The PDK used here is IHP SG13G2 with a modified .lib file: the timing, capacitance and power values were changed, while the .lef, .gds and wire RC files are unchanged. All results below are for the modified .lib, and differ from what the original PDK gives.

File: src/rtl/match_pkg.sv
// Shared state codes, winner codes, default frame constants and win rule for the match sequencer.
// Build option MATCH_DEUCE_EN: when defined, a win also needs a 2-point lead, unless a score reaches 15.
package match_pkg;

    localparam logic [2:0] ST_IDLE       = 3'd0;
    localparam logic [2:0] ST_SERVE      = 3'd1;
    localparam logic [2:0] ST_RALLY      = 3'd2;
    localparam logic [2:0] ST_POINT      = 3'd3;
    localparam logic [2:0] ST_PAUSE      = 3'd4;
    localparam logic [2:0] ST_MATCH_OVER = 3'd5;

    localparam logic [1:0] WIN_NONE = 2'd0;
    localparam logic [1:0] WIN_P1   = 2'd1;
    localparam logic [1:0] WIN_P2   = 2'd2;

    localparam int FRAME_DIV_DEF         = 1666667;
    localparam int SERVE_HOLD_FRAMES_DEF = 60;
    localparam int POINT_HOLD_FRAMES_DEF = 90;
    localparam int WIN_SCORE_DEF         = 7;

    function automatic logic [3:0] sat_inc(input logic [3:0] s);
        return (s == 4'hF) ? s : s + 4'd1;
    endfunction

    // True when 'me' has won against 'other' under the build's win rule.
    function automatic logic has_won(input logic [3:0] me, input logic [3:0] other,
                                     input logic [3:0] target);
`ifdef MATCH_DEUCE_EN
        return (me == 4'hF) || ((me >= target) && ({1'b0, me} >= ({1'b0, other} + 5'd2)));
`else
        return me >= target;
`endif
    endfunction

endpackage

File: src/rtl/match_controller_frame_tick_gen.sv
// Free-running frame divider: counts 0..FRAME_DIV-1, registered one-cycle tick after the wrap point.
// Latency: tick is high the cycle after the counter hits FRAME_DIV-1; no backpressure, never stalls.
module frame_tick_gen #(
    parameter int FRAME_DIV = 1666667
) (
    input  logic clk,
    input  logic rst_n,
    output logic tick
);
    localparam int CW = (FRAME_DIV > 1) ? $clog2(FRAME_DIV) : 1;
    localparam logic [CW-1:0] LAST = CW'(FRAME_DIV - 1);

    logic [CW-1:0] cnt;

    always_ff @(posedge clk or negedge rst_n) begin
        if (!rst_n) begin
            cnt  <= '0;
            tick <= 1'b0;
        end else begin
            tick <= (cnt == LAST);
            cnt  <= (cnt == LAST) ? '0 : cnt + CW'(1);
        end
    end

endmodule

File: src/rtl/match_controller.sv
// Match sequencer: frame tick, phase-gated physics enable, scoring, serve/point holds, pause, winner.
// Latency: phys_en/input_enable are combinational from registers; no backpressure. Option: MATCH_DEUCE_EN.
module match_controller
    import match_pkg::*;
#(
    parameter int FRAME_DIV         = FRAME_DIV_DEF,
    parameter int SERVE_HOLD_FRAMES = SERVE_HOLD_FRAMES_DEF,
    parameter int POINT_HOLD_FRAMES = POINT_HOLD_FRAMES_DEF,
    parameter int WIN_SCORE         = WIN_SCORE_DEF
) (
    input  logic       clk,
    input  logic       rst_n,
    input  logic       start_pulse,
    input  logic       pause_pulse,
    input  logic       phys_game_over,
    input  logic [1:0] phys_winner,
    output logic       phys_en,
    output logic       input_enable,
    output logic       frame_tick,
    output logic [3:0] p1_score,
    output logic [3:0] p2_score,
    output logic [2:0] state,
    output logic [1:0] match_winner
);
    localparam int HOLD_MAX = (SERVE_HOLD_FRAMES > POINT_HOLD_FRAMES) ? SERVE_HOLD_FRAMES : POINT_HOLD_FRAMES;
    localparam int HW = (HOLD_MAX > 1) ? $clog2(HOLD_MAX) : 1;
    localparam logic [HW-1:0] SERVE_LAST = HW'(SERVE_HOLD_FRAMES - 1);
    localparam logic [HW-1:0] POINT_LAST = HW'(POINT_HOLD_FRAMES - 1);
    localparam logic [3:0]    TARGET     = 4'(WIN_SCORE);

    logic [HW-1:0] hold_cnt;
    logic          flush_pending;
    logic [2:0]    saved_state;

    frame_tick_gen #(.FRAME_DIV(FRAME_DIV)) u_tick (
        .clk   (clk),
        .rst_n (rst_n),
        .tick  (frame_tick)
    );

    assign phys_en      = frame_tick && ((state == ST_RALLY) || ((state == ST_POINT) && flush_pending));
    assign input_enable = (state == ST_RALLY);

    always_ff @(posedge clk or negedge rst_n) begin
        if (!rst_n) begin
            state         <= ST_IDLE;
            saved_state   <= ST_IDLE;
            hold_cnt      <= '0;
            flush_pending <= 1'b0;
            p1_score      <= 4'd0;
            p2_score      <= 4'd0;
            match_winner  <= WIN_NONE;
        end else begin
            case (state)
                ST_IDLE, ST_MATCH_OVER: begin
                    if (start_pulse) begin
                        state        <= ST_SERVE;
                        hold_cnt     <= '0;
                        p1_score     <= 4'd0;
                        p2_score     <= 4'd0;
                        match_winner <= WIN_NONE;
                    end
                end
                ST_SERVE: begin
                    // A pause landing on a tick freezes the count before that tick is taken.
                    if (pause_pulse) begin
                        saved_state <= ST_SERVE;
                        state       <= ST_PAUSE;
                    end else if (frame_tick) begin
                        if (hold_cnt == SERVE_LAST) begin
                            hold_cnt <= '0;
                            state    <= ST_RALLY;
                        end else begin
                            hold_cnt <= hold_cnt + HW'(1);
                        end
                    end
                end
                ST_RALLY: begin
                    if (phys_game_over) begin
                        state         <= ST_POINT;
                        flush_pending <= 1'b1;
                        hold_cnt      <= '0;
                        if (phys_winner == WIN_P1)
                            p1_score <= sat_inc(p1_score);
                        else if (phys_winner == WIN_P2)
                            p2_score <= sat_inc(p2_score);
                    end else if (pause_pulse) begin
                        saved_state <= ST_RALLY;
                        state       <= ST_PAUSE;
                    end
                end
                ST_POINT: begin
                    if (frame_tick) begin
                        flush_pending <= 1'b0;
                        if (hold_cnt == POINT_LAST) begin
                            hold_cnt <= '0;
                            if (has_won(p1_score, p2_score, TARGET)) begin
                                match_winner <= WIN_P1;
                                state        <= ST_MATCH_OVER;
                            end else if (has_won(p2_score, p1_score, TARGET)) begin
                                match_winner <= WIN_P2;
                                state        <= ST_MATCH_OVER;
                            end else begin
                                state <= ST_SERVE;
                            end
                        end else begin
                            hold_cnt <= hold_cnt + HW'(1);
                        end
                    end
                end
                ST_PAUSE: begin
                    if (pause_pulse)
                        state <= saved_state;
                end
                default: state <= ST_IDLE;
            endcase
        end
    end

endmodule

File: config.mk
export PLATFORM = ihp-sg13g2
export DESIGN_NAME = match_controller
export DESIGN_NICKNAME = d
export VERILOG_FILES = /design/src/rtl/match_pkg.sv /design/src/rtl/match_controller_frame_tick_gen.sv /design/src/rtl/match_controller.sv
export SDC_FILE = /design/constraint.sdc
export NUM_CORES = 1
export LEC_CHECK = 0
export ABC_AREA = 1
export BUFFER_PORTS_ARGS = -buffer_cell sg13g2_buf_2
export CORE_UTILIZATION = 25
export CTS_CLUSTER_SIZE = 6
export DETAILED_ROUTE_END_ITERATION = 10
export HOLD_SLACK_MARGIN = 0.03
export LIB_FILES = /design/modified/sg13g2_stdcell_typ_1p20V_25C.lib
export SETUP_SLACK_MARGIN = 0.02
export SLEW_MARGIN = 15
export SYNTH_ARGS = -nofsm -noshare
export SYNTH_HDL_FRONTEND = slang
export SYNTH_SLANG_ARGS = --single-unit
export TNS_END_PERCENT = 10
File: constraint.sdc
create_clock -name clk -period 1.8 [get_ports clk]
set_clock_uncertainty 0.1 [all_clocks]
set_input_delay 0.36 -clock clk [delete_from_list [all_inputs] [get_ports clk]]
set_output_delay 0.36 -clock clk [all_outputs]
set_load 0.1 [all_outputs]
File: ihp-sg13g2_excerpts/config.mk
# Excerpt of ihp-sg13g2/config.mk
# A value set with ?= is a default, which the design's own settings replace.
export DONT_USE_CELLS += \
sg13g2_lgcp_1 \
sg13g2_sighold \
sg13g2_slgcp_1 \
sg13g2_dfrbp_2
export IO_PLACER_V ?= Metal2
export IO_PLACER_H ?= Metal3
export MIN_ROUTING_LAYER    ?= Metal2
export MAX_ROUTING_LAYER    ?= Metal5
File: ihp-sg13g2_excerpts/tech.lef
# Excerpt of ihp-sg13g2/lef/sg13g2_tech.lef
LAYER Metal1
  TYPE ROUTING ;
  DIRECTION HORIZONTAL ;
  PITCH 0.42 ;
  WIDTH 0.16 ;
END Metal1
LAYER Metal2
  TYPE ROUTING ;
  DIRECTION VERTICAL ;
  PITCH 0.48 ;
  WIDTH 0.20 ;
END Metal2
LAYER Metal3
  TYPE ROUTING ;
  DIRECTION HORIZONTAL ;
  PITCH 0.42 ;
  WIDTH 0.20 ;
END Metal3
LAYER Metal4
  TYPE ROUTING ;
  DIRECTION VERTICAL ;
  PITCH 0.48 ;
  WIDTH 0.20 ;
END Metal4
LAYER Metal5
  TYPE ROUTING ;
  DIRECTION HORIZONTAL ;
  PITCH 0.42 ;
  WIDTH 0.20 ;
END Metal5
# Excerpt of ihp-sg13g2/lef/sg13g2_stdcell.lef
SITE CoreSite
  CLASS CORE ;
  SIZE 0.48 BY 3.78 ;
END CoreSite
File: ihp-sg13g2_excerpts/setRC.tcl
# Excerpt of ihp-sg13g2/setRC.tcl
# Resistance in kohm and capacitance in pF, per um of wire. Final timing uses extracted values instead.
set_layer_rc -layer Metal2 -resistance 2.53519E-03 -capacitance 1.69121E-04
set_layer_rc -layer Metal3 -resistance 1.54329E-03 -capacitance 1.82832E-04
set_layer_rc -layer Metal4 -resistance 6.31424E-04 -capacitance 1.66454E-04
set_layer_rc -layer Metal5 -resistance 6.84051E-04 -capacitance 8.57431E-05
set_wire_rc -signal -resistance 2.07259E-03 -capacitance 1.73072E-04
set_wire_rc -clock -resistance 2.48603E-03 -capacitance 1.44812E-04
File: ihp-sg13g2_excerpts/modified/cells.lib
/* Modified .lib (not the original IHP SG13G2 values) */
/* An excerpt, not the whole library; the values are the modified ones that the flow read. It holds,
   for a selection of cell families, the type with the most total area after synthesis of the first
   run. It also covers part of the worst setup path after layout of the first run. Delay tables are
   given for some arcs of that path, cut to the rows and columns near its slews and loads. Further
   tables are examples, with their first few index points only. Everything else is left out. */
/* /design/modified/sg13g2_stdcell_typ_1p20V_25C.lib (modified) */
library (sg13g2_stdcell_typ_1p20V_25C) {
  delay_model : table_lookup;
  capacitive_load_unit (1,pf);
  leakage_power_unit : "1pW";
  time_unit : "1ns";
  voltage_unit : "1V";
  input_threshold_pct_fall : 50;
  input_threshold_pct_rise : 50;
  nom_voltage : 1.2;
  output_threshold_pct_fall : 50;
  output_threshold_pct_rise : 50;
  slew_lower_threshold_pct_fall : 20;
  slew_lower_threshold_pct_rise : 20;
  slew_upper_threshold_pct_fall : 80;
  slew_upper_threshold_pct_rise : 80;
  power_lut_template (POWER_7x7ds1) {
    variable_1 : input_transition_time;
    variable_2 : total_output_net_capacitance;
  }
  lu_table_template (TIMING_DELAY_7x7ds1) {
    variable_1 : input_net_transition;
    variable_2 : total_output_net_capacitance;
  }
  power_lut_template (passive_POWER_7x1ds1) {
    variable_1 : input_transition_time;
  }
  cell (sg13g2_a21oi_1) {
    area : 9.072;
    cell_leakage_power : 192.321;
    pin (Y) {
      direction : "output";
      function : "!((A1*A2)+B1)";
      timing () {
        related_pin : "A1";
        timing_sense : negative_unate;
        timing_type : combinational;
        cell_rise (TIMING_DELAY_7x7ds1) {
          index_1 ("0.0186, 0.0966, 0.174");
          index_2 ("0.001, 0.0234, 0.039");
          values ( \
            "0.0661434, 0.251971, 0.378918", \
            "0.102433, 0.297738, 0.425283", \
            "0.122299, 0.336217, 0.465385" \
          );
        }
      }
    }
    pin (A1) {
      direction : "input";
      capacitance : 0.00241114;
      rise_capacitance : 0.00238874;
      fall_capacitance : 0.00243354;
    }
    pin (A2) {
      direction : "input";
      capacitance : 0.00243959;
      rise_capacitance : 0.00247666;
      fall_capacitance : 0.00240253;
    }
    pin (B1) {
      direction : "input";
      capacitance : 0.00230263;
      rise_capacitance : 0.00235904;
      fall_capacitance : 0.00224623;
    }
  }
  cell (sg13g2_and2_1) {
    area : 9.072;
    cell_leakage_power : 167.884;
    pin (X) {
      direction : "output";
      function : "(A*B)";
    }
    pin (A) {
      direction : "input";
      capacitance : 0.00226288;
      rise_capacitance : 0.00226449;
      fall_capacitance : 0.00226126;
    }
    pin (B) {
      direction : "input";
      capacitance : 0.00225715;
      rise_capacitance : 0.00230465;
      fall_capacitance : 0.00220964;
    }
  }
  cell (sg13g2_and2_2) {
    area : 10.8864;
    pin (X) {
      direction : "output";
      function : "(A*B)";
      timing () {
        related_pin : "B";
        timing_sense : positive_unate;
        timing_type : combinational;
        cell_rise (TIMING_DELAY_7x7ds1) {
          index_1 ("0.0966, 0.174");
          index_2 ("0.001, 0.0468, 0.078");
          values ( \
            "0.139184, 0.230292, 0.281428", \
            "0.167745, 0.26089, 0.312083" \
          );
        }
      }
    }
    pin (A) {
      direction : "input";
      capacitance : 0.00225939;
      rise_capacitance : 0.00226295;
      fall_capacitance : 0.00225582;
    }
    pin (B) {
      direction : "input";
      capacitance : 0.00227237;
      rise_capacitance : 0.00232415;
      fall_capacitance : 0.00222058;
    }
  }
  cell (sg13g2_buf_1) {
    area : 7.2576;
    cell_leakage_power : 144.515;
    pin (X) {
      direction : "output";
      function : "A";
      timing () {
        related_pin : "A";
        timing_sense : positive_unate;
        timing_type : combinational;
        cell_rise (TIMING_DELAY_7x7ds1) {
          index_1 ("0.0186, 0.0966, 0.174");
          index_2 ("0.001, 0.0234, 0.039");
          values ( \
            "0.0730603, 0.169513, 0.23357", \
            "0.121972, 0.219365, 0.283526", \
            "0.152568, 0.251045, 0.315084" \
          );
        }
      }
    }
    pin (A) {
      direction : "input";
      capacitance : 0.00165227;
      rise_capacitance : 0.00167369;
      fall_capacitance : 0.00163086;
    }
  }
  cell (sg13g2_dfrbpq_1) {
    area : 48.9888;
    cell_leakage_power : 1153.77;
    pin (Q) {
      direction : "output";
      function : "IQ";
    }
    pin (CLK) {
      direction : "input";
      capacitance : 0.00221574;
      rise_capacitance : 0.00237548;
      fall_capacitance : 0.00202938;
      internal_power () {
        rise_power (passive_POWER_7x1ds1) {
          index_1 ("0.0186, 0.0966, 0.174");
          values ( \
            "0.0181168, 0.0174832, 0.0175265" \
          );
        }
      }
    }
    pin (D) {
      direction : "input";
      capacitance : 0.0011357;
      rise_capacitance : 0.00112762;
      fall_capacitance : 0.00114378;
    }
    pin (RESET_B) {
      direction : "input";
      capacitance : 0.00406933;
      rise_capacitance : 0.00407727;
      fall_capacitance : 0.0040627;
    }
    ff (IQ,IQN) {
      clear : "RESET_B'";
      clocked_on : "CLK";
      next_state : "D";
    }
  }
  cell (sg13g2_dfrbpq_2) {
    area : 50.8032;
    pin (Q) {
      direction : "output";
      function : "IQ";
      timing () {
        related_pin : "CLK";
        timing_sense : non_unate;
        timing_type : rising_edge;
        cell_rise (TIMING_DELAY_7x7ds1) {
          index_1 ("0.0186, 0.0966");
          index_2 ("0.001, 0.0468");
          values ( \
            "0.137333, 0.196181", \
            "0.168123, 0.226964" \
          );
        }
      }
    }
    pin (CLK) {
      direction : "input";
      capacitance : 0.00222325;
      rise_capacitance : 0.00238326;
      fall_capacitance : 0.00203657;
    }
    pin (D) {
      direction : "input";
      capacitance : 0.00113862;
      rise_capacitance : 0.00113066;
      fall_capacitance : 0.00114659;
    }
    pin (RESET_B) {
      direction : "input";
      capacitance : 0.00410458;
      rise_capacitance : 0.00411286;
      fall_capacitance : 0.00409767;
    }
    ff (IQ,IQN) {
      clear : "RESET_B'";
      clocked_on : "CLK";
      next_state : "D";
    }
  }
  cell (sg13g2_inv_1) {
    area : 5.4432;
    cell_leakage_power : 131.677;
    pin (Y) {
      direction : "output";
      function : "!(A)";
      timing () {
        related_pin : "A";
        timing_sense : negative_unate;
        timing_type : combinational;
        cell_rise (TIMING_DELAY_7x7ds1) {
          index_1 ("0.0186, 0.0966");
          index_2 ("0.001, 0.0234, 0.039");
          values ( \
            "0.0170687, 0.0704644, 0.106354", \
            "0.0330617, 0.105725, 0.143044" \
          );
        }
      }
      internal_power () {
        related_pin : "A";
        rise_power (POWER_7x7ds1) {
          index_1 ("0.0186, 0.0966, 0.174");
          index_2 ("0.001, 0.0234, 0.039");
          values ( \
            "0.00241421, 0.00310452, 0.00309503", \
            "0.00241349, 0.00272025, 0.00284214", \
            "0.00270523, 0.00263169, 0.00270532" \
          );
        }
      }
    }
    pin (A) {
      direction : "input";
      capacitance : 0.00255203;
      rise_capacitance : 0.00259809;
      fall_capacitance : 0.00250598;
    }
  }
  cell (sg13g2_nand2_1) {
    area : 7.2576;
    cell_leakage_power : 163.304;
    pin (Y) {
      direction : "output";
      function : "!(A*B)";
      timing () {
        related_pin : "A";
        timing_sense : negative_unate;
        timing_type : combinational;
        cell_rise (TIMING_DELAY_7x7ds1) {
          index_1 ("0.0186, 0.0966, 0.174");
          index_2 ("0.001, 0.0234");
          values ( \
            "0.0299878, 0.114656", \
            "0.0576914, 0.170957", \
            "0.0715167, 0.215567" \
          );
        }
      }
    }
    pin (A) {
      direction : "input";
      capacitance : 0.0024819;
      rise_capacitance : 0.00251777;
      fall_capacitance : 0.00244603;
    }
    pin (B) {
      direction : "input";
      capacitance : 0.00256118;
      rise_capacitance : 0.00266259;
      fall_capacitance : 0.00245977;
    }
  }
  cell (sg13g2_nand4_1) {
    area : 10.8864;
    pin (Y) {
      direction : "output";
      function : "!(A*B*C*D)";
      timing () {
        related_pin : "A";
        timing_sense : negative_unate;
        timing_type : combinational;
        cell_fall (TIMING_DELAY_7x7ds1) {
          index_1 ("0.0186, 0.0966");
          index_2 ("0.001, 0.0234");
          values ( \
            "0.0754277, 0.311797", \
            "0.109935, 0.355741" \
          );
        }
      }
    }
    pin (A) {
      direction : "input";
      capacitance : 0.00246909;
      rise_capacitance : 0.00249612;
      fall_capacitance : 0.00244204;
    }
    pin (B) {
      direction : "input";
      capacitance : 0.00258889;
      rise_capacitance : 0.002672;
      fall_capacitance : 0.00250577;
    }
    pin (C) {
      direction : "input";
      capacitance : 0.002605;
      rise_capacitance : 0.00269904;
      fall_capacitance : 0.00251096;
    }
    pin (D) {
      direction : "input";
      capacitance : 0.00257943;
      rise_capacitance : 0.00268429;
      fall_capacitance : 0.00247458;
    }
  }
  cell (sg13g2_nor2_1) {
    area : 7.2576;
    cell_leakage_power : 87.8989;
    pin (Y) {
      direction : "output";
      function : "!(A+B)";
      internal_power () {
        related_pin : "B";
        rise_power (POWER_7x7ds1) {
          index_1 ("0.0186, 0.0966");
          index_2 ("0.001, 0.0234");
          values ( \
            "0.00236173, 0.00280347", \
            "0.00227354, 0.00253567" \
          );
        }
      }
    }
    pin (A) {
      direction : "input";
      capacitance : 0.00276702;
      rise_capacitance : 0.00274108;
      fall_capacitance : 0.00279295;
    }
    pin (B) {
      direction : "input";
      capacitance : 0.00265634;
      rise_capacitance : 0.00272342;
      fall_capacitance : 0.00258926;
    }
  }
  cell (sg13g2_nor3_2) {
    area : 16.3296;
    pin (Y) {
      direction : "output";
      function : "!(A+B+C)";
      timing () {
        related_pin : "B";
        timing_sense : negative_unate;
        timing_type : combinational;
        cell_rise (TIMING_DELAY_7x7ds1) {
          index_1 ("0.0186, 0.0966, 0.174, 0.3294, 0.6408");
          index_2 ("0.001, 0.0468");
          values ( \
            "0.0750491, 0.312498", \
            "0.103523, 0.346246", \
            "0.120414, 0.376623", \
            "0.141308, 0.434624", \
            "0.167577, 0.532528" \
          );
        }
      }
    }
    pin (A) {
      direction : "input";
      capacitance : 0.00524132;
      rise_capacitance : 0.00518146;
      fall_capacitance : 0.00530118;
    }
    pin (B) {
      direction : "input";
      capacitance : 0.00523414;
      rise_capacitance : 0.00523264;
      fall_capacitance : 0.00523563;
    }
    pin (C) {
      direction : "input";
      capacitance : 0.00507038;
      rise_capacitance : 0.00522627;
      fall_capacitance : 0.00491449;
    }
  }
  cell (sg13g2_o21ai_1) {
    area : 9.072;
    cell_leakage_power : 235.55;
    pin (Y) {
      direction : "output";
      function : "!((A1+A2)*B1)";
      timing () {
        related_pin : "A1";
        timing_sense : negative_unate;
        timing_type : combinational;
        cell_rise (TIMING_DELAY_7x7ds1) {
          index_1 ("0.0186, 0.0966, 0.174");
          index_2 ("0.001, 0.0234, 0.039");
          values ( \
            "0.0915729, 0.306369, 0.453448", \
            "0.130627, 0.350764, 0.498231", \
            "0.156021, 0.388758, 0.536765" \
          );
        }
      }
    }
    pin (A1) {
      direction : "input";
      capacitance : 0.00343898;
      rise_capacitance : 0.00353346;
      fall_capacitance : 0.0033445;
    }
    pin (A2) {
      direction : "input";
      capacitance : 0.00340741;
      rise_capacitance : 0.00359809;
      fall_capacitance : 0.00321673;
    }
    pin (B1) {
      direction : "input";
      capacitance : 0.00327382;
      rise_capacitance : 0.00336561;
      fall_capacitance : 0.00318203;
    }
  }
  cell (sg13g2_or3_1) {
    area : 12.7008;
    cell_leakage_power : 191.419;
    pin (X) {
      direction : "output";
      function : "(A+B+C)";
      timing () {
        related_pin : "A";
        timing_sense : positive_unate;
        timing_type : combinational;
        cell_rise (TIMING_DELAY_7x7ds1) {
          index_1 ("0.0186, 0.0966");
          index_2 ("0.001, 0.0234, 0.039");
          values ( \
            "0.0955435, 0.195652, 0.260342", \
            "0.156054, 0.256746, 0.321378" \
          );
        }
      }
    }
    pin (A) {
      direction : "input";
      capacitance : 0.00212727;
      rise_capacitance : 0.00213594;
      fall_capacitance : 0.0021186;
    }
    pin (B) {
      direction : "input";
      capacitance : 0.00207266;
      rise_capacitance : 0.00210279;
      fall_capacitance : 0.00204252;
    }
    pin (C) {
      direction : "input";
      capacitance : 0.00197053;
      rise_capacitance : 0.0020495;
      fall_capacitance : 0.00189156;
    }
  }
  cell (sg13g2_xnor2_1) {
    area : 14.5152;
    cell_leakage_power : 352.528;
    pin (Y) {
      direction : "output";
      function : "!(A^B)";
      timing () {
        related_pin : "A";
        timing_sense : non_unate;
        timing_type : combinational;
        cell_rise (TIMING_DELAY_7x7ds1) {
          index_1 ("0.0186, 0.0966");
          index_2 ("0.001, 0.0234, 0.039");
          values ( \
            "0.0766985, 0.262845, 0.389649", \
            "0.115532, 0.308202, 0.435519" \
          );
        }
      }
    }
    pin (A) {
      direction : "input";
      capacitance : 0.00579044;
      rise_capacitance : 0.00582463;
      fall_capacitance : 0.00575626;
    }
    pin (B) {
      direction : "input";
      capacitance : 0.00524096;
      rise_capacitance : 0.0052629;
      fall_capacitance : 0.00521902;
    }
  }
}
# results with the modified .lib
Word level (Yosys, flattened, before mapping)
Index checks and enable logic that the tools add are counted.
Operators by class
  $add $sub $neg: 4
  $lt $le $gt $ge: 2
  eq/ne operators: 31
  reductions and logical operators: 17
  mux-type cells: 44
Operator list (count)
  $mux 7: 7
  $mux 3: 14
  $mux 4: 8
  $pmux 7 s4: 1
  $add 21x1->21 const B: 1
  $eq 21x21->1 const B: 1
  $mux 21: 1
  $ne 2x2->1 const B: 10
  $pmux 4 s2: 2
  $pmux 3 s5: 1
  $reduce_and 6->1: 2
  $mux 2: 5
  $ne 2x1->1 const B: 5
  $reduce_and 5->1: 2
  $add 4x1->4 const B: 2
  $eq 4x4->1 const B: 2
  $ge 4x3->1 const B: 2
  $reduce_bool 2->1: 4
  $add 7x1->7 const B: 1
  $eq 7x6->1 const B: 1
  $eq 7x7->1 const B: 1
  $reduce_and 7->1: 1
  $eq 3x2->1 const B: 2
  $eq 3x3->1 const B: 2
  17 further kinds: 20
Storage, ports and cells
  word-level logic and storage cells: 107
  output and inout bits: 16
  bits of input ports: 7
  flip-flop bits (word level): 46

Logic depth before layout (Yosys ltp)
Gate-level depths: netlist of the first run.
  depth in word-level cells: 6
  depth in mapped cells: 16
  mapped depth without buffers: 16

Cells and area by module
Synthesis of the first run repeated with hierarchy kept, for this count alone.
Unflattened totals
  cell total of the unflattened synthesis: 330
  area total of the unflattened synthesis: 4699.3 sq um
By module, submodules not included
  match_controller: seq. area each 1126.7 sq um, instances 1, area an instance 2737.9 sq um, cells an instance 208
  frame_tick_gen: seq. area each 1077.8 sq um, instances 1, area an instance 1961.4 sq um, cells an instance 122

Least setup slack after synthesis of the first run
Ideal clock, no wire load.
  kind: reg-to-reg
  start point: register state[1]
  end point: register hold_cnt[6]
  setup slack: -799 ps
  cell stages (with the launch flop): 17
  arrival: 2396 ps
  library setup time: 103 ps
  buffers on the path: 0
  cell sequence: dfrbpq_1 inv_1 nor2_1 inv_1 nor2_1 inv_1 nor2_1 inv_1 nand2_1 nor3_1 nand2_1 nor2_1 nand2_1 nor2_1 nand2_1 xnor2_1 nor2_1
On the way
  elaborated cells on any way between the ends: 14
RTL lines
  from (decl): line match_controller.sv:22  | output logic [2:0] state,
  from (signal assigned): line match_controller.sv:113  | state <= saved_state;
  $eq 3x2->1 *
  net input_enable: line match_controller.sv:18  | output logic input_enable,
  $reduce_bool 4->1 (no line) / $ne 2x2->1 (equally long branches)
  $reduce_and 6->1 (no line)
  to (signal assigned): line match_controller.sv:74  | hold_cnt <= hold_cnt + HW'(1);
  to (signal assigned): line match_controller.sv:107  | hold_cnt <= hold_cnt + HW'(1);
  to (decl): line match_controller.sv:31  | logic [HW-1:0] hold_cnt;
Mark *: on every way through the listed nets, which the timed path passes. The rest lies on a longest branch.
A chain may end at the register's enable or synchronous reset.

Worst setup path in the final report of the first run
  start point: register u_tick.cnt[0]
  end point: register u_tick.cnt[20]
On the way
  cells in the longest elaborated chain, start to end: 2
  elaborated cells on any way between the ends: 3
RTL lines
  from (decl): line match_controller_frame_tick_gen.sv:13  | logic [CW-1:0] cnt;
  from (signal assigned): line match_controller_frame_tick_gen.sv:21  | cnt <= (cnt == LAST) ? '0 : cnt + CW'(1);
  $add 21x1->21 / $eq 21x21->1 (equally long branches): line match_controller_frame_tick_gen.sv:21
  $mux 21 *: line match_controller_frame_tick_gen.sv:21
Every way passes the cells marked *; elsewhere a longest branch is shown, timed or not.

Cells and area after synthesis of the first run, for the excerpt's cell types
Instances and area
  dfrbpq_1: count 45, area of all instances 2204.5 sq um
  nor2_1: count 52, area of all instances 377.4 sq um
  inv_1: count 57, area of all instances 310.3 sq um
  nand2_1: count 36, area of all instances 261.3 sq um
  a21oi_1: count 18, area of all instances 163.3 sq um
  nand4_1: count 9, area of all instances 98.0 sq um
  o21ai_1: count 10, area of all instances 90.7 sq um
  xnor2_1: count 6, area of all instances 87.1 sq um
  nor3_2: count 3, area of all instances 49.0 sq um
  and2_1: count 4, area of all instances 36.3 sq um
  or3_1: count 1, area of all instances 12.7 sq um
  and2_2: count 1, area of all instances 10.9 sq um
  buf_1: count 1, area of all instances 7.3 sq um
  other types (9): count 43, area of all instances 420.8 sq um
  total: count 286, area of all instances 4129.4 sq um

Worst setup path after layout of the first run, arc by arc
Extracted parasitics: loads include the wires, and delays are computed at the effective capacitance, not at the whole load.
Launch
  kind: reg-to-reg
  launch clock arrival: 0.3371 ns
Arcs
  dfrbpq_2: timing arc CLK->Q, edges rise->rise, input wire delay 0.0000 ns, slew at the input 0.0703 ns, fanout 2, output load 0.0091 pF, cell delay 0.1681 ns
  nand2_2: timing arc A->Y, edges rise->fall, input wire delay 0.0001 ns, slew at the input 0.0272 ns, fanout 3, output load 0.0167 pF, cell delay 0.0862 ns
  nor3_2: timing arc B->Y, edges fall->rise, input wire delay 0.0002 ns, slew at the input 0.0798 ns, fanout 2, output load 0.0085 pF, cell delay 0.1371 ns
  nand4_1: timing arc B->Y, edges rise->fall, input wire delay 0.0001 ns, slew at the input 0.1066 ns, fanout 2, output load 0.0087 pF, cell delay 0.2154 ns
  nor3_2: timing arc B->Y, edges fall->rise, input wire delay 0.0001 ns, slew at the input 0.1754 ns, fanout 2, output load 0.0080 pF, cell delay 0.1597 ns
  nand4_1: timing arc B->Y, edges rise->fall, input wire delay 0.0001 ns, slew at the input 0.1158 ns, fanout 2, output load 0.0088 pF, cell delay 0.2202 ns
  nor3_2: timing arc B->Y, edges fall->rise, input wire delay 0.0001 ns, slew at the input 0.1782 ns, fanout 3, output load 0.0103 pF, cell delay 0.1730 ns
  and2_2: timing arc B->X, edges rise->rise, input wire delay 0.0001 ns, slew at the input 0.1302 ns, fanout 4, output load 0.0179 pF, cell delay 0.1854 ns
  nand4_1: timing arc A->Y, edges rise->fall, input wire delay 0.0003 ns, slew at the input 0.0630 ns, fanout 1, output load 0.0034 pF, cell delay 0.1205 ns
  nand2_1: timing arc A->Y, edges fall->rise, input wire delay 0.0000 ns, slew at the input 0.1056 ns, fanout 1, output load 0.0021 pF, cell delay 0.0651 ns
End of the path
  arrival: 1.8690 ns
  required time: 1.9283 ns
  setup slack: 0.0594 ns

# results with the modified .lib
==> flow_summary.yaml, run 1 <==
global_routing:
  grt_max_degree: 9
  grt_pass1_wl_mm: 11.45
  grt_pass1_vias: 2072
  grt_overflow: 0
  antenna_found_initial: 0
  gr-usage-all-layers_pct: 3.663
routing:
  routed-via-count: 2011
  drtIter0Drc: 105
  wl_per_cell_um: 19.99
  viasPerCell: 5.880
  drtAntennaViolNets: 0
  drc: 0
  finalWirelength_mm: 6.835
  dr.pass1.iters: 4
synthesis:
  synth-seq-cells: 45
  synth_area_per_cell_um2: 14.44
  ys.flop_type: "dfrbpq_1"
  ys_top_cells_by_area: "dfrbpq_1 53%, nor2_1 9.1%, inv_1 7.5%"
  synth_most_common_cell: "inv_1"
  synth_top_area_share_pct: 53.39
  synth_common_cells: "57 x inv_1, 52 x nor2_1, 45 x dfrbpq_1"
  yosys_warnings: 1
  syn_inst: 286
  yosysSeqAreaShare_pct: 53.39
  post-synth-top-area-cell: "dfrbpq_1"
  synth_fp_nets: 293
  synth.distinct_cells: 22
  syn_area_mm2: 0.004130
sta:
  post-route-period-util_pct: 96.70
  fmax_mhz: 574.5
  period_minus_slack_ps: 1741
  max-slew-margin-rel_pct: 87.13
  finalHoldViolCount: 0
  rsz0062_at_grt: "yes"
  tns_ps: 0
  drv_fanout: 0
  slew_violations: 0
  worst_slew_pin_slew_ps: 322.7
  timing.final.ws_setup_ps: 59.35
  finalSetupViolCount: 0
clock_network:
  insertion_delay_ps: 340
  htree_levels: 3
  cts.sinks: 45
  cts_root_buffer: "buf_4"
  cts-buffers-inserted: 9
  holdBufCountCts: 0
  cts.reportedPaths.clkPinSlew_ps: 70
  cts_buffer_depth: 2
  cts_tree: "built"
pwr:
  finalPower_w: 0.002743
  pwr_density_cell_mw_per_mm2: 580.2
  power.leakage_nw: 1463
  ir_worst_vdd_v: 0.005160
place:
  pre_cts_ws_ps: 29.29
  dp.cells: 322
  gp_congestion: 0.4355
  dpl.hpwl_mm: 5.181
  port_buffers: 22
outcome:
  run_status: "finished, final reports clean"
worst_setup_path:
  r2r_cells: 9
  timing.rr.start: "u_tick.cnt[0]"
  worstSetupPathType: "flop to flop"
  r2r_slack_ps: 60
  critical_path.endpoint_type: "flop"
  worstPathMaxFanout: 4
  start_kind: "flop"
  critPathCapture: "u_tick.cnt[20]"
  worst_r2r_endpoint: "u_tick.cnt[20]"
  critPathRequiredTime_ps: 1930
  crit_path_start: "u_tick.cnt[0]"
  cp.arrival_ps: 1870
final_layout:
  instances_no_fill: 342
  nets: 344
  antenna_cells: 0
  areaGrowthSynthToFinish_pct: 14.50
  drive_gt1_share_pct: 17.25
floorplanning:
  num_tap_cells: 0
  fp.dieH_um: 163.5
  core_mm2: 0.01599
  start_util_pct: 25.83
  die-area_mm2: 0.02674
  dieWidth_um: 163.5
  row_count: 33
  io-pin-count: 23
min_path:
  hp-start: "saved_state[0]"
  hp-class: "flop to flop"
flow_run:
  cap_violations: 0
placed cells by master, fill, tap and decap left out, types with 4 or more instances in the layout:
cell type and n:
nor3_1 18, xnor2_1 6, nand4_1 9, dfrbpq_1 40, buf_1 21, a21oi_1 17, and2_1 4, inv_1 57
nor2b_1 4, nor3_2 6, o21ai_1 10, dfrbpq_2 5, buf_4 9, nor2_2 5, nor2_1 47, nand3_1 5
buf_2 23, a22oi_1 4, nand2_1 32, nand2_2 5
where the power goes:
group	switching, W	total (W)	internal (W)
clock	0.000194	0.000568	0.000372
sequential	0.00000235	0.00213	0.00213
combinational	0.0000250	0.0000425	0.0000175
total	0.000222	0.00274	0.00252
flip-flops by register name, indices dropped and copies added (netlist names):
register and count:
u_tick.cnt 21, state 3, match_winner 2, u_tick.tick 1, p2_score 4, saved_state 2, flush_pending 1, hold_cnt 7
p1_score 4
worst min-delay path by stage:
stage,slack (ps),end,depth (start not counted)
detailed placement,150,u_tick.cnt[0],1
global placement,150,u_tick.cnt[0],1
floorplan,140,u_tick.cnt[0],1
global route,150,u_tick.cnt[3],1
finish,170,saved_state[0],2
CTS,170,u_tick.cnt[3],1
worst max-delay path, stage by stage (launching register included):
cell and delay (ps):
dfrbpq_2 170, nand2_2 90, nor3_2 140, nand4_1 220
nor3_2 160, nand4_1 220, nor3_2 170, and2_2 190
nand4_1 120, nand2_1 70
area by class of cell:
class,instances,area [um2]
clock buffer,13,159.7
clock inverter,3,16.33
fill,1092,11260
inverter,57,315.7
multi-input combinational,183,1667
sequential,45,2214
timing repair buffer,41,355.6
stage by stage:
step                cell area [um2]  util [%]  hold WS, ps
global placement               4465     27.93        149.2
detailed placement             4465     27.93        153.2
finish                         4728     29.58        174.8
CTS                            4656     29.12        169.0
global route                   4728     29.58        146.3
floorplan                      4162         -        135.7
timing repair:
item                                   CTS  global route
gates resized for setup                  2            11
gates cloned                             0             0
pin swaps                                0             8
endpoints found under the hold margin    0             0
setup endpoints to repair                1            18
setup buffers                            0             4
per-layer routing:
layer	vias to the layer above	global-route usage [%]	routed length, um
Metal1	1051	-	-
Metal2	923	8.955	3576
Metal3	37	5.868	3024
Metal4	0	0.1712	234
Metal5	-	0	0
logic make-up after synthesis:
group / after synthesis / share of synthesized area (%)
AOI/OAI and AO/OA: 35 / 8.125
DFF: 45 / 53.39
buffers and inverters: 58 / 7.689
xor gates and xnor gates: 6 / 2.109
and+or+nand+nor: 142 / 28.69
Note: power is estimated with default switching activity, not from simulation.
==> run 2: changes to the inputs <==
CORE_MARGIN = 20   (was default)
PLACE_DENSITY = 0.45   (was default)
# results with the modified .lib
==> flow_summary.yaml, run 2 (synthesized netlist as in run 1, its figures left out) <==
outcome:
  run_status: "finished, final reports clean"
routing:
  dr.pass1.iters: 4
  routed-via-count: 1926
  dr_wl_metal3_mm: 3.313
  finalWirelength_mm: 7.048
  viasPerCell: 5.665
  metal4_wirelength_um: 58
  drc: 0
  wl_metal2_mm: 3.677
  wl_per_cell_um: 20.73
  drtAntennaViolNets: 0
  drtIter0Drc: 46
place:
  pre_cts_ws_ps: 47.62
  dpl.hpwl_mm: 5.488
  dp.cells: 328
  port_buffers: 22
  gp_congestion: 0.4666
clock_network:
  cts-buffers-inserted: 9
  htree_levels: 3
  cts_buffer_depth: 2
  insertion_delay_ps: 340
  cts.sinks: 45
  cts.reportedPaths.clkPinSlew_ps: 60
  cts_root_buffer: "buf_4"
  holdBufCountCts: 0
  cts_tree: "built"
final_layout:
  reg_top3: "u_tick.cnt: 21 flops, hold_cnt: 7 flops"
  regMostFlops: "u_tick.cnt"
  multiInputGateArea_mm2: 0.001655
  antenna_cells: 0
  finish.utilization_pct: 29.46
  instances_no_fill: 340
  final_common_cell: "inv_1"
  nets: 346
  fill_cells: 1105
  final_cell_mix: "57 x inv_1, 47 x nor2_1, 40 x dfrbpq_1"
  drive_gt1_share_pct: 17.06
  areaGrowthSynthToFinish_pct: 14.06
  seqCellArea_mm2: 0.002214
  largest_register_ffs: 21
worst_setup_path:
  worstSetupPathType: "flop to flop"
  slowest_delay_ps: 210
  crit_slowest_cell: "nand4_1"
  worstPathMaxFanout: 4
  critPathRequiredTime_ps: 1940
  path_cells: "nand2_2, nor3_2, nand4_1, nor3_2, nand4_1, nor3_2, and2_2, nand4_1, nand2_1"
  cp.arrival_ps: 1800
  start_kind: "flop"
  critical_path.endpoint_type: "flop"
sta:
  post-route-period-util_pct: 92.16
  max-slew-margin-rel_pct: 87.28
  rsz0062_at_grt: "yes"
  finalHoldViolCount: 0
  whs_ps: 168.5
  worst_slew_pin_slew_ps: 319.0
  drv_fanout: 0
  fmax_mhz: 602.8
  finalSetupViolCount: 0
  timing.final.ws_setup_ps: 141.2
  period_minus_slack_ps: 1659
  slew_violations: 0
pwr:
  power.leakage_nw: 1458
  ir_worst_vdd_v: 0.01546
  finalPower_w: 0.002705
  pwr_density_cell_mw_per_mm2: 574.3
floorplanning:
  row_count: 33
  num_tap_cells: 0
  core_mm2: 0.01599
  fp.dieH_um: 168.5
  dieWidth_um: 168.5
  die-area_mm2: 0.02840
  start_util_pct: 25.83
  io-pin-count: 23
global_routing:
  grt_max_degree: 9
  antenna_found_initial: 0
  grt_pass1_vias: 2089
  gr-usage-all-layers_pct: 3.622
  grt_pass1_wl_mm: 11.69
  grt_overflow: 0
flow_run:
  cap_violations: 0
min_path:
  hp-class: "input port to asynchronous set/reset pin"
-- run 2: cell count changes in the layout (fill, tap and decap cells not counted), sizes merged --
| cell | change |
|---|---|
| buf | -2 |
-- run 2: where the power goes --
group	internal, W	switching (W)	total [W]
Clock	0.000329	0.000196	0.000526
Combinational	0.0000201	0.0000253	0.0000455
Sequential	0.00213	0.00000226	0.00213
-- run 2: through the flow --
| stage | setup TNS, ps | area [um2] |
|---|---|---|
| after CTS | 0 | 4672 |
| after floorplan | -90.31 | 4162 |
| after detailed placement | 0 | 4511 |
| after global routing | -75.54 | 4710 |
| final | 0 | 4710 |
| after global placement | 0 | 4511 |
-- run 2: layer usage --
layer	part of all wire [%]	up-vias	track usage (%)
Metal5	0	-	0
Metal4	0.82	0	0
Metal2	52	854	8.286
Metal1	-	1058	-
Metal3	47	14	6.398
-- run 2: area by class of cell --
| class | instances | share of cell area, % |
|---|---|---|
| Clock buffer | 9 | 2.774 |
| Clock inverter | 3 | 0.3467 |
| Inverter | 57 | 6.703 |
| Multi-Input combinational cell | 183 | 35.13 |
| Sequential cell | 45 | 47.00 |
| Timing Repair Buffer | 43 | 8.051 |
-- run 2: path summary, 6_finish.rpt --
path	startpoint	end	slack, ps	cells after the start
min reg2reg	u_tick.cnt[2]	u_tick.cnt[2]	170	1
min	rst_n	u_tick.cnt[1]	170	1
min in group clk	u_tick.cnt[2]	u_tick.cnt[2]	170	1
max	u_tick.cnt[1]	u_tick.cnt[20]	140	9
max reg2reg	u_tick.cnt[1]	u_tick.cnt[20]	140	9
max in group asynchronous	rst_n	state[0]	950	3
-- run 2: critical path, delay by kind of cell, from the launching register on --
kind,cells,cell delay [ps]
flops,1,170
simple gates,9,1270
-- run 2: repair_timing --
item                       CTS  global route
setup endpoints to repair    1            10
pin swaps                    0             2
resized for setup            2            10
setup buffers                0             0
==> run 3: changes to the inputs <==
ABC_AREA = default   (was 1)
CORE_UTILIZATION = 35   (was 25)
PLACE_DENSITY = 0.57   (was 0.45)
# results with the modified .lib
==> flow_summary.yaml, run 3 <==
final_layout:
  largest_register_ffs: 21
  final_cell_mix: "44 x dfrbpq_1, 28 x buf_1, 25 x nor2_1"
  fill_cells: 791
  drive_gt1_share_pct: 12.46
  seqCellArea_mm2: 0.002206
  antenna_cells: 0
  finish.utilization_pct: 40.68
  nets: 339
  multiInputGateArea_mm2: 0.002188
  areaGrowthSynthToFinish_pct: 11.26
  final_common_cell: "dfrbpq_1"
  instances_no_fill: 337
  regMostFlops: "u_tick.cnt"
  reg_top3: "u_tick.cnt: 21 flops, hold_cnt: 7 flops"
worst_setup_path:
  critPathRequiredTime_ps: 1920
  worstSetupPathType: "flop to flop"
  r2r_slack_ps: 100
  r2r_cells: 6
  crit_family: "compound AO/OA/AOI/OAI gates"
  worst_r2r_endpoint: "hold_cnt[5]"
  start_kind: "flop"
  cp_num_buf_inv: 1
  timing.rr.start: "state[1]"
  slowest_delay_ps: 400
  worstPathMaxFanout: 8
  critical_path.endpoint_type: "flop"
  path_cells: "nor2b_2, buf_1, a22oi_1, a21oi_1, nand4_1, o21ai_1"
  crit_slowest_cell: "a21oi_1"
  cp.arrival_ps: 1830
routing:
  viasPerCell: 6.338
  routed-via-count: 2136
  finalWirelength_mm: 7.647
  dr.pass1.iters: 4
  wl_per_cell_um: 22.69
  dr_wl_metal3_mm: 3.680
  wl_metal2_mm: 3.879
  metal4_wirelength_um: 84
  drtIter0Drc: 120
  drc: 0
  drtAntennaViolNets: 0
sta:
  max-slew-margin-rel_pct: 83.95
  fmax_mhz: 586.8
  rsz0062_at_grt: "yes"
  drv_fanout: 0
  slew_violations: 0
  period_minus_slack_ps: 1704
  post-route-period-util_pct: 94.68
  finalHoldViolCount: 0
  worst_slew_pin_slew_ps: 402.3
  finalSetupViolCount: 0
outcome:
  run_status: "finished, final reports clean"
clock_network:
  cts-buffers-inserted: 9
  cts_root_buffer: "buf_4"
  cts_tree: "built"
  cts_buffer_depth: 2
  htree_levels: 3
  insertion_delay_ps: 330
  cts.reportedPaths.clkPinSlew_ps: 70
  cts.sinks: 45
synthesis:
  syn_area_mm2: 0.004560
  synth_common_cells: "45 x dfrbpq_1, 25 x nor2_1, 23 x nand2_1"
  yosys_warnings: 1
  ys.flop_type: "dfrbpq_1"
  synth_fp_nets: 288
  synth_top_area_share_pct: 48.35
  syn_inst: 281
  synth-seq-cells: 45
  synth.distinct_cells: 35
  ys_top_cells_by_area: "dfrbpq_1 48%, xnor2_1 4.5%, nor2_1 4.0%"
  yosysSeqAreaShare_pct: 48.35
  synth_most_common_cell: "dfrbpq_1"
  post-synth-top-area-cell: "dfrbpq_1"
  synth_area_per_cell_um2: 16.23
global_routing:
  grt_overflow: 0
  grt_max_degree: 9
  grt_pass1_wl_mm: 12.37
  grt_pass1_vias: 2131
  gr-usage-all-layers_pct: 4.492
  antenna_found_initial: 0
place:
  dp.cells: 316
  port_buffers: 22
  dpl.hpwl_mm: 5.791
  gp_congestion: 0.4842
floorplanning:
  num_tap_cells: 0
  fp.dieH_um: 154.1
  io-pin-count: 23
  row_count: 29
  start_util_pct: 36.56
  die-area_mm2: 0.02376
  dieWidth_um: 154.1
  core_mm2: 0.01247
pwr:
  power.leakage_nw: 970.9
  pwr_density_cell_mw_per_mm2: 763.7
  ir_worst_vdd_v: 0.009762
  finalPower_w: 0.003875
min_path:
  hold_path_depth: 1
  min_to: "u_tick.cnt[18]"
  hp-class: "flop to flop"
  hp-start: "u_tick.cnt[18]"
flow_run:
  cap_violations: 0
run 3: kinds of logic (layout without fill, tap and decap cells):
group,after synthesis,after routing,synth area share (%)
multiplexers,4,4,1.592
AO/OA/AOI/OAI,55,55,12.93
flip-flops,45,45,48.35
buffers and inverters,26,82,3.860
XOR/XNOR,19,19,6.049
AND/OR/NAND/NOR,132,132,27.22
run 3: where the power goes:
group          total, W  switching, W  internal (W)
logic          0.000888      0.000469      0.000419
registers       0.00242     0.0000556       0.00236
clock network  0.000567      0.000194      0.000372
total           0.00387      0.000718       0.00316
run 3: area by class of cell:
| cell class | count | area share (%) |
|---|---|---|
| Clock buffer | 13 | 3.147 |
| Clock inverter | 3 | 0.3219 |
| Inverter | 20 | 2.146 |
| Multi-Input combinational cell | 210 | 43.13 |
| Sequential cell | 45 | 43.49 |
| Timing Repair Buffer | 46 | 7.761 |
run 3: routing by layer:
metal | share of wire [%] | track usage (%)
Metal2 | 51 | 10.51
Metal3 | 48 | 7.761
Metal4 | 1.1 | 0
Metal5 | 0.039 | 0
run 3: metrics by stage:
step	setup slack, ps	instance area, um2	hold WS, ps	TNS (ps)
floorplan	36.33	4572	143.8	0
global placement	110.7	4837	164.6	0
detailed placement	91.04	4837	164.6	0
CTS	37.97	5028	167.4	0
global route	-5.958	5073	158.5	-5.958
finish	95.76	5073	173.7	0
run 3: worst max-delay path by stage:
stage,from,to,slack [ps],cells after the start
global route,hold_cnt[2],state[0],-6,5
finish,state[1],hold_cnt[5],100,6
CTS,state[1],input_enable,40,4
global placement,phys_game_over,hold_cnt[5],110,6
detailed placement,hold_cnt[2],state[0],90,5
floorplan,state[1],phys_en,40,3
run 3: worst reg2reg max path: stages, from the launching register on:
cell      delay [ps]
dfrbpq_1         220
nor2b_2          230
buf_1            170
a22oi_1          150
a21oi_1          400
nand4_1          250
o21ai_1           90
run 3: timing repair:
item,CTS,global route
hold buffers,0,0
cloned,0,0
resized for setup,2,2
setup buffers,0,5
endpoints found under the setup margin,1,4
pin swaps,0,2
